`config.mk`:
```
export PLATFORM = asap7
export DESIGN_NAME = regfile_wb_arbiter
export DESIGN_NICKNAME = d
export VERILOG_FILES = /design/src/rtl/regfile_wb_arbiter.sv
export SDC_FILE = /design/constraint.sdc
export NUM_CORES = 1
export LEC_CHECK = 0
export ABC_AREA = 1
export ABC_CLOCK_PERIOD_IN_PS = 710
export BUFFER_PORTS_ARGS = -buffer_cell BUFx2_ASAP7_75t_R
export CELL_PAD_IN_SITES_DETAIL_PLACEMENT = 0
export CELL_PAD_IN_SITES_GLOBAL_PLACEMENT = 1
export CORE_ASPECT_RATIO = 1.1
export CORE_MARGIN = 1
export CORE_UTILIZATION = 43
export CORNER = TC
export CTS_CLUSTER_SIZE = 25
export DETAILED_ROUTE_END_ITERATION = 8
export PLACE_DENSITY_LB_ADDON = 0.1
export SYNTH_ARGS = -nofsm -noshare
export SYNTH_HDL_FRONTEND = slang
export SYNTH_SLANG_ARGS = --single-unit
```
`constraint.sdc`:
```
# times in ps, capacitances in fF
create_clock -name clk -period 710 [get_ports clk]
set_input_delay 35.5 -clock clk [delete_from_list [all_inputs] [get_ports clk]]
set_output_delay 35.5 -clock clk [all_outputs]
set_load 1 [all_outputs]
```
`src/rtl/regfile_wb_arbiter.sv`:
```
// regfile_wb_arbiter
//   Round-robin arbiter between the ALU and load-unit writeback requests,
//   with a register-file write port registered one cycle after acceptance
//   and a busy scoreboard for pending destination registers.
//
//   Ports
//     clk, reset                        clock, synchronous active-high reset
//     alu_valid/ready/rd/val            ALU writeback request
//     mem_valid/ready/rd/val            load-unit writeback request
//     issue_valid/ready/rd              destination marked pending at issue
//     rs1, rs2 -> rs1_busy, rs2_busy    operand hazard lookup
//     rf_write, rf_rd, rf_val           register file write enable/index/data
//     rsN_fwd, rsN_fwd_val              operand forwarding from the write port
//     wb_err                            sticky: writeback to a non-busy register
//
//   Build option: define RF_BYPASS_EN to forward the write port onto the
//   operand lookup (and hide the register's busy bit during its write cycle).
module regfile_wb_arbiter #(
  parameter int XLEN = 32
) (
  input  logic            clk,
  input  logic            reset,
  input  logic            alu_valid,
  output logic            alu_ready,
  input  logic [4:0]      alu_rd,
  input  logic [XLEN-1:0] alu_val,
  input  logic            mem_valid,
  output logic            mem_ready,
  input  logic [4:0]      mem_rd,
  input  logic [XLEN-1:0] mem_val,
  input  logic            issue_valid,
  output logic            issue_ready,
  input  logic [4:0]      issue_rd,
  input  logic [4:0]      rs1,
  input  logic [4:0]      rs2,
  output logic            rs1_busy,
  output logic            rs2_busy,
  output logic            rf_write,
  output logic [4:0]      rf_rd,
  output logic [XLEN-1:0] rf_val,
  output logic            rs1_fwd,
  output logic [XLEN-1:0] rs1_fwd_val,
  output logic            rs2_fwd,
  output logic [XLEN-1:0] rs2_fwd_val,
  output logic            wb_err
);

  // Which requester wins when both are valid.
  typedef enum logic {PRI_ALU, PRI_MEM} pri_e;

  pri_e            pri_q, pri_d;
  logic [31:1]     busy_q, busy_d;
  logic            rf_write_q, rf_write_d;
  logic [4:0]      rf_rd_q, rf_rd_d;
  logic [XLEN-1:0] rf_val_q, rf_val_d;
  logic            err_q, err_d;

  logic [31:0]     busy_vec;
  logic [31:0]     busy_nx;
  logic            alu_gnt, mem_gnt, wb_acc, issue_set;
  logic [4:0]      wb_rd;
  logic [XLEN-1:0] wb_val;

  // x0 is never busy.
  assign busy_vec = {busy_q, 1'b0};

  always_comb begin
    alu_gnt     = !reset && alu_valid && (!mem_valid || pri_q == PRI_ALU);
    mem_gnt     = !reset && mem_valid && (!alu_valid || pri_q == PRI_MEM);
    wb_acc      = alu_gnt || mem_gnt;
    wb_rd       = alu_gnt ? alu_rd  : mem_rd;
    wb_val      = alu_gnt ? alu_val : mem_val;
    issue_ready = !reset && !busy_vec[issue_rd];
    issue_set   = issue_valid && issue_ready && (issue_rd != '0);
  end

  assign alu_ready = alu_gnt;
  assign mem_ready = mem_gnt;

  always_comb begin
    pri_d      = pri_q;
    rf_write_d = wb_acc && (wb_rd != '0);
    rf_rd_d    = rf_rd_q;
    rf_val_d   = rf_val_q;
    err_d      = err_q;
    busy_nx    = busy_vec;

    if (alu_gnt) pri_d = PRI_MEM;
    else if (mem_gnt) pri_d = PRI_ALU;

    if (rf_write_d) begin
      rf_rd_d  = wb_rd;
      rf_val_d = wb_val;
    end

    if (wb_acc && (wb_rd != '0) && !busy_vec[wb_rd]) err_d = 1'b1;

    // Issue stalls on a busy register, so clear and set never hit the same bit.
    if (rf_write_q) busy_nx[rf_rd_q] = 1'b0;
    if (issue_set)  busy_nx[issue_rd] = 1'b1;
    busy_d = busy_nx[31:1];
  end

  always_ff @(posedge clk) begin
    if (reset) begin
      pri_q      <= PRI_ALU;
      busy_q     <= '0;
      rf_write_q <= 1'b0;
      rf_rd_q    <= '0;
      rf_val_q   <= '0;
      err_q      <= 1'b0;
    end else begin
      pri_q      <= pri_d;
      busy_q     <= busy_d;
      rf_write_q <= rf_write_d;
      rf_rd_q    <= rf_rd_d;
      rf_val_q   <= rf_val_d;
      err_q      <= err_d;
    end
  end

  assign rf_write = rf_write_q;
  assign rf_rd    = rf_rd_q;
  assign rf_val   = rf_val_q;
  assign wb_err   = err_q;

`ifdef RF_BYPASS_EN
  logic rs1_hit, rs2_hit;
  always_comb begin
    rs1_hit     = rf_write_q && (rf_rd_q == rs1) && (rs1 != '0);
    rs2_hit     = rf_write_q && (rf_rd_q == rs2) && (rs2 != '0);
    rs1_fwd     = rs1_hit;
    rs2_fwd     = rs2_hit;
    rs1_fwd_val = rs1_hit ? rf_val_q : '0;
    rs2_fwd_val = rs2_hit ? rf_val_q : '0;
    rs1_busy    = busy_vec[rs1] && !rs1_hit;
    rs2_busy    = busy_vec[rs2] && !rs2_hit;
  end
`else
  always_comb begin
    rs1_fwd     = 1'b0;
    rs2_fwd     = 1'b0;
    rs1_fwd_val = '0;
    rs2_fwd_val = '0;
    rs1_busy    = busy_vec[rs1];
    rs2_busy    = busy_vec[rs2];
  end
`endif

endmodule
```
* Yosys cells after proc, flatten, opt, wreduce, memory -nomap -nowiden
Index checks and enable logic that the tools add are counted.
Word-level totals: logic and storage cells 57, bits in registers 71, output and inout bits 110, input port bits 94
Operators by class: mux-type cells 18, bitwise gates (word level) 4, reduce and logical (&&, ||, !) cells 22, order comparisons 7
Operator list (count):
- 32-bit two-way mux | 3
- 32-bit bitwise AND | 1
- 32-bit NOT | 1
- 32-bit OR | 1
- 5-bit by 6-bit less-than comparator with 1-bit output, second input constant | 5
- 1-bit binary-select mux with 5-bit select | 4
- 1-bit logical AND | 11
- 1-bit demux with 5-bit select | 2
- 5-bit by 1-bit greater-or-equal comparator with 1-bit output, second input constant | 2
- 5-bit nonzero test | 2
- 1-bit two-way mux | 8
- 1-bit zero test | 5
- 5-bit two-way mux | 1
- 1-bit logical OR | 3
- 2-bit nonzero test | 1
- 1-bit NOT | 1

* Logic depth before layout (Yosys ltp)
Gate-level depths: netlist (run 1).
depth after elaboration 9, depth in mapped cells 13, depth with buffers taken out 11

* Least setup slack after synthesis (run 1)
OpenSTA, ideal clock, no wires.
path type flip-flop to flip-flop, from register pri_q, to register rf_val_q[10] (netlist: rf_val[10]), arrival time 319.4 ps, data required time 692.0 ps, path slack 372.6 ps, buffers on the path 1, setup time 18.0 ps, stages on the path, launching flop included 13, period minus slack after synthesis 337.4 ps, cells stage by stage DFFHQNx1 -> INVx1 -> NAND2x2 -> NAND3x1 -> NAND2x2 -> NAND2x1 -> NOR2x1 -> AOI21x1 -> NOR2x1 -> INVx3 -> BUFx4f -> OA21x2 -> OA21x2
On the way: cells in the longest elaborated chain, start to end 6, elaborated cells between the ends (all ways) 10
Ends and longest elaborated chain:
- from (decl) | line 51 | pri_e pri_q, pri_d;
- from (signal assigned) | line 113 | pri_q <= pri_d;
- 1-bit NOT | line 68 | alu_gnt = !reset && alu_valid && (!mem_valid || pri_q == PRI_ALU);
- 1-bit logical OR | line 68
- 1-bit logical AND | line 68
- 5-bit two-way mux | line 71 | wb_rd = alu_gnt ? alu_rd : mem_rd;
- 5-bit nonzero test | line 82 | rf_write_d = wb_acc && (wb_rd != '0);
- 1-bit logical AND | line 82
- to (signal assigned) | line 117 | rf_val_q <= rf_val_d;
- to (decl) | line 55 | logic [XLEN-1:0] rf_val_q, rf_val_d;
Parallel ways exist; a longest one is shown, timed or not. A chain may end at the register's enable or synchronous reset.

* Worst setup path after layout (run 1)
from register pri_q, to register rf_val_q[25] (netlist: rf_val[25])
The elaborated chain is that of the path after synthesis.

==> flow_summary.json, run 1 <==
{
  "grt_pass1_vias": 6662,
  "p_total_uw": 323,
  "yosysSeqAreaShare_pct": 24.2,
  "syn_area_um2": 85.4,
  "drive_above_1_share_pct": 35.5,
  "grt_use_total_pct": 10.3,
  "worstPathArrival_ps": 584,
  "power_density_mw_per_mm2": 3370,
  "numCtsBuffers": 9,
  "fmaxAchievable_mhz": 1880,
  "status": "finished clean",
  "die-area_um2": 259,
  "start_kind": "register",
  "postLayoutCellArea_um2": 95.9,
  "clock_sinks": 71,
  "drcViolationCount": 0,
  "rows": 54,
  "antenna_left": 0,
  "period_share_pct": 75.0,
  "io_buffers": 137,
  "synth_ff_type": "DFFHQNx1",
  "avgSynthCellArea_um2": 0.110,
  "timing.final.crit_period_ps": 533,
  "critical_path_class": "register to register",
  "grt_pass1_wl_um": 3430,
  "drt_pass1_iterations": 4,
  "timing.final.max_slew_violations": 0,
  "pin_count": 204,
  "clockBufferDepth": 2,
  "clock_skew_ps": 4.20,
  "synthArstFlopShare_pct": 0,
  "hpwl_um": 1790,
  "yosys_register_bits": 71,
  "setup_viol": 0,
  "worstMarginPinSlew_ps": 215,
  "layout.nets": 983,
  "cts_tree": "built",
  "area_growth_pct": 12.2,
  "post_cts_resized": 0,
  "vdd_drop_max_mv": 0.965,
  "crit_path_max_fanout": 38,
  "holdWs_ps": 7.24,
  "hold_violations": 0,
  "rsz0062_at_grt": "false",
  "grt_max_degree": 41,
  "synth_cell_type_count": 28,
  "insertion_delay_ps": 64,
  "synth_cells": 777,
  "drt_iter0_markers": 99,
  "p_leak_nw": 77.0,
  "hold_class": "input port to register",
  "num_antenna_cells": 0,
  "fp.dieW_um": 15.4,
  "root_buffer": "BUFx4",
  "post-cts-setup-buffers": 0,
  "start_util_pct": 43.8,
  "placed_area_um2": 93.9,
  "r2r-end": "rf_val[25]",
  "synth_warnings": 1,
  "worstHoldStart": "alu_rd[4]",
  "finalWirelength_um": 2240,
  "multi_input_area_um2": 52.4,
  "crit_required_ps": 762,
  "avgViaCountPerCell": 6.77,
  "cp-end-kind": "register",
  "pre_cts_ws_ps": 179,
  "setup_slack_ps": 177,
  "hold_depth": 4,
  "max_slew_margin_pct": 32.7,
  "rr_worst_depth": 12,
  "htreeDepth": 3,
  "min_to": "wb_err",
  "maxCapViolCount": 0,
  "clk_pin_slew_ps": 25,
  "dp_cells": 986,
  "finish.cell_count_without_fillers": 1002,
  "core_um2": 195,
  "r2r_slack_ps": 177,
  "nFillCells": 1177,
  "register_area_um2": 20.7,
  "fin_util_pct": 49.1,
  "vias": 6784,
  "ctsHoldBuffers": 0,
  "place_congestion": 0.589,
  "avgRoutedWirePerCell_um": 2.23,
  "gr-total-overflow": 0,
  "worst_r2r_startpoint": "pri_q",
  "dieHeight_um": 16.8,
  "fin_setup_tns_ps": 0
}
==> how the worst max path moves through the flow <==
stage,startpoint,endpoint,slack (ps),depth (start not counted)
after global placement,pri_q,rf_val[27],193,12
after floorplan,pri_q,rf_val[10],373,12
after global routing,pri_q,rf_val[16],155,12
after detailed placement,pri_q,rf_val[27],179,12
final,pri_q,rf_val[25],177,12
after CTS,pri_q,rf_val[25],178,12
==> state kept, by name, summed over array words and instances, names as in the netlist <==
signal / flops
busy_q: 31
rf_val: 32
rf_rd: 5
pri_q: 1
wb_err: 1
rf_write: 1
==> synthesized netlist by cell type, types with 3 or more instances <==
cell,count,area (um2)
AND2x2,58,5.07
BUFx3,3,0.262
BUFx2,100,7.29
INVx1,90,3.94
AND3x1,22,1.92
AO22x1,3,0.394
NAND2x1,28,2.45
OA211x2,3,0.350
OA21x2,86,8.78
OR3x1,5,0.437
AOI21x1,49,5.72
AO32x1,5,0.583
DFFHQNx1,71,20.7
AO21x1,102,8.92
OAI21x1,35,4.08
NAND3x1,37,5.93
NOR3x1,3,0.481
OAI22x1,3,0.437
NAND2x2,6,0.875
NOR2x1,46,4.02
AOI22x1,10,1.46
==> kinds of logic after synthesis <==
family / Yosys count / synth area share (%)
other: 1 / 0.0512
AOI/OAI and AO/OA: 298 / 36.4
buffers and inverters: 201 / 14.4
DFF: 71 / 24.2
and+or+nand+nor: 206 / 25.0
==> worst max-delay path, stage by stage, from the launching register on <==
cell and delay (ps):
DFFHQNx1 59, INVx1 26, NAND2x2 25, NAND2x2 65, NAND2x1 20, NAND2x1 74, INVx2 32, AOI21x1 19
NOR2x1 13, BUFx3 45, INVx3 62, OA21x2 40, OA21x2 21
==> metal layers <==
layer	track usage, %	up-vias	wire length [um]
M4	4.30	140	213
M6	0	2	0
M3	21.2	404	1090
M2	20.6	3550	791
M7	0	-	0
M1	-	2686	-
M5	4.38	2	142
==> where the power goes <==
| group | internal (mW) | switching (mW) |
|---|---|---|
| sequential | 0.127 | 0.00317 |
| clock | 0.0462 | 0.0478 |
| combinational | 0.0440 | 0.0543 |
| total | 0.218 | 0.105 |
==> cell type report <==
type	count	share of cell area (%)
repair buffers	143	11.0
clock buffers	11	1.63
inverters	94	4.38
tie cells	66	3.01
flip-flops and latches	71	21.6
clock inverters	5	0.456
well taps	108	3.29
multi-input cells	504	54.7
==> cells in the final DEF, fill, tap and decap left out <==
| cell type | n |
|---|---|
| INVx6 | 1 |
| OA211x2 | 3 |
| NOR2x2 | 1 |
| INVx2 | 2 |
| INVx3 | 5 |
| BUFx2 | 137 |
| AOI22x1 | 10 |
| TIELOx1 | 66 |
| AO21x1 | 102 |
| BUFx24 | 1 |
| NOR3x1 | 3 |
| NOR2x1 | 46 |
| AOI211x1 | 2 |
| NAND2x1 | 28 |
| AO22x1 | 3 |
| AND3x1 | 22 |
| AO32x1 | 5 |
| BUFx4 | 9 |
| OAI22x1 | 3 |
| DFFHQNx1 | 71 |
| AND2x2 | 58 |
| OAI21x1 | 35 |
| BUFx10 | 1 |
| INVx5 | 1 |
| AOI21x1 | 49 |
| NAND2x2 | 6 |
| OA21x2 | 86 |
| NAND3x1 | 37 |
| INVx1 | 90 |
| BUFx3 | 6 |
| OR3x1 | 5 |
(Power assumes the default switching activity.)
==> inputs of run 2 (changes only) <==
--- a/config.mk
+++ b/config.mk
@@ -5,14 +5,14 @@
 export SDC_FILE = /design/constraint.sdc
 export NUM_CORES = 1
 export LEC_CHECK = 0
-export ABC_AREA = 1
-export ABC_CLOCK_PERIOD_IN_PS = 710
+export ABC_AREA = 0
+export ABC_CLOCK_PERIOD_IN_PS = 470
 export BUFFER_PORTS_ARGS = -buffer_cell BUFx2_ASAP7_75t_R
 export CELL_PAD_IN_SITES_DETAIL_PLACEMENT = 0
 export CELL_PAD_IN_SITES_GLOBAL_PLACEMENT = 1
 export CORE_ASPECT_RATIO = 1.1
 export CORE_MARGIN = 1
-export CORE_UTILIZATION = 43
+export CORE_UTILIZATION = 35
 export CORNER = TC
 export CTS_CLUSTER_SIZE = 25
 export DETAILED_ROUTE_END_ITERATION = 8
==> constraint.sdc (replaced) <==
# times in ps, capacitances in fF
create_clock -name clk -period 470 [get_ports clk]
set_input_delay 23.5 -clock clk [delete_from_list [all_inputs] [get_ports clk]]
set_output_delay 23.5 -clock clk [all_outputs]
set_load 1 [all_outputs]
==> run 2 against run 1 <==
Net effect: sequential share of layout area rose by 1.7 points; register-to-register slack got worse by 130 ps; non-clock buffer count rose by 5; first-iteration DRC count rose to 2.5 times the previous value; worst hold slack got worse by 0.31 ps; via count rose by 0.80%; critical path depth fell by 3; global-route usage fell by 0.85 points; synthesized area fell by 7.8%; core utilization fell by 8.6 points; setup slack got worse by 130 ps; largest power group unchanged.
==> flow_summary.json, run 2 <==
{
  "status": "finished clean",
  "synth_top_area_share_pct": 26.3,
  "grt_pass1_vias": 6149,
  "drive_above_1_share_pct": 41.8,
  "synth_ff_type": "DFFHQNx1",
  "synth_common_cells": "BUFx2 (110), OA211x2 (85), INVx1 (83)",
  "finish.cell_count_without_fillers": 925,
  "maxCapViolCount": 0,
  "clock_skew_ps": 4.71,
  "pre_cts_ws_ps": 59.9,
  "drt_pass1_iterations": 4,
  "final_cell_mix": "BUFx2 (142), OA211x2 (85), INVx1 (82)",
  "vdd_drop_max_mv": 1.91,
  "vias": 6838,
  "synth_cells": 701,
  "mostFrequentLayoutCell": "BUFx2",
  "clk_pin_slew_ps": 24,
  "antenna_left": 0,
  "clockBufferDepth": 2,
  "holdWs_ps": 6.94,
  "placed_area_um2": 86.3,
  "synth_warnings": 1,
  "avgRoutedWirePerCell_um": 2.55,
  "rr_worst_depth": 9,
  "yosysSeqAreaShare_pct": 26.3,
  "crit_path_start": "pri_q",
  "worstHoldStart": "mem_valid",
  "cts_tree": "built",
  "synth_top_cell_by_area": "DFFHQNx1",
  "crit_required_ps": 521,
  "core_um2": 219,
  "grt_pass1_wl_um": 3430,
  "finalWirelength_um": 2360,
  "worstMarginPinSlew_ps": 157,
  "p_leak_nw": 70.7,
  "post_cts_resized": 0,
  "area_growth_pct": 12.7,
  "layout.nets": 900,
  "die-area_um2": 289,
  "pin_count": 204,
  "cp-end-kind": "register",
  "period_share_pct": 89.4,
  "io_buffers": 137,
  "yosys_register_bits": 71,
  "gr-total-overflow": 0,
  "synth_cell_type_count": 32,
  "postLayoutCellArea_um2": 88.8,
  "syn_area_um2": 78.8,
  "dp_cells": 904,
  "rsz0062_at_grt": "false",
  "start_util_pct": 35.9,
  "hold_violations": 0,
  "insertion_delay_ps": 65,
  "start_kind": "register",
  "hold_depth": 4,
  "max_slew_margin_pct": 50.9,
  "num_antenna_cells": 0,
  "grt_use_total_pct": 9.49,
  "fin_util_pct": 40.5,
  "largest_reg_flops": 32,
  "htreeDepth": 3,
  "yosys-top-cells-area": "DFFHQNx1 (26%), OA211x2 (13%), BUFx2 (10%), NAND2x1 (7.2%), AO221x1 (6.7%)",
  "critical_path_class": "register to register",
  "setup_slack_ps": 49.8,
  "rows": 57,
  "dieHeight_um": 17.7,
  "yosysMostFrequentCell": "BUFx2",
  "place_congestion": 0.550,
  "avgViaCountPerCell": 7.39,
  "hpwl_um": 1770,
  "timing.final.max_slew_violations": 0,
  "setup_viol": 0,
  "avgSynthCellArea_um2": 0.112,
  "numCtsBuffers": 9,
  "p_total_uw": 489,
  "worst_r2r_startpoint": "pri_q",
  "drcViolationCount": 0,
  "hold_class": "input port to register",
  "fp.dieW_um": 16.3,
  "fmaxAchievable_mhz": 2380,
  "timing.final.crit_period_ps": 420,
  "drt_iter0_markers": 251,
  "root_buffer": "BUFx4",
  "grt_max_degree": 74,
  "synthArstFlopShare_pct": 0,
  "clock_sinks": 71,
  "fin_setup_tns_ps": 0,
  "power_density_mw_per_mm2": 5510,
  "crit_path_max_fanout": 40,
  "worstPathArrival_ps": 471
}
==> run 2: final timing paths <==
check                    to  slack (ps)
hold / removal        pri_q           7
setup reg to reg  rf_val[2]          50
hold reg to reg      wb_err          71
setup / recovery  rf_val[2]          50
==> run 2: critical path, cell delays in order, from the launching register on <==
cell and delay [ps]:
DFFHQNx1 66, INVx2 11, AO211x2 31, BUFx6f 29, NAND2x1 59, AND4x1 46
AO31x2 27, BUFx3 52, AO221x1 42, OA211x2 27
==> run 2: cell families (layout without fill, tap and decap cells) <==
family | after synthesis | in the layout | synth area share [%]
DFF | 71 | 71 | 26.3
other | 1 | 66 | 0.0555
and+or+nand+nor | 222 | 222 | 25.3
buffers and inverters | 204 | 249 | 16.6
AOI/OAI and AO/OA | 203 | 203 | 31.8
==> run 2: timing repair <==
action                                 in CTS  in global routing
setup buffers                               0                  0
endpoints found under the hold margin       3                  0
hold buffers                                5                  0
==> run 2: cell type report <==
cell class	instances	area (um2)
fill	1214	131
multi-input combinational	425	45.0
sequential	71	20.7
timing repair buffer	148	10.9
inverter	85	3.79
tap	114	3.32
tie	66	2.89
clock buffer	14	2.00
clock inverter	2	0.175
==> run 2: where the power goes <==
part / internal, mW / leakage [nW] / total, mW / switching [mW]
logic: 0.0698 / 51.9 / 0.141 / 0.0711
clock network: 0.0830 / 2.88 / 0.150 / 0.0672
registers: 0.193 / 15.9 / 0.198 / 0.00558
total: 0.345 / 70.7 / 0.489 / 0.144
==> run 2: per-layer routing <==
layer | vias to the layer above | wire (um) | part of all wire [%] | global-route usage [%]
M3 | 560 | 1080 | 46 | 18.2
M5 | 0 | 126 | 5.3 | 3.41
M4 | 141 | 245 | 10 | 2.68
M2 | 3557 | 909 | 38 | 22.1
M7 | - | 0 | 0 | 0
M6 | 0 | 0 | 0 | 0
M1 | 2580 | - | - | -
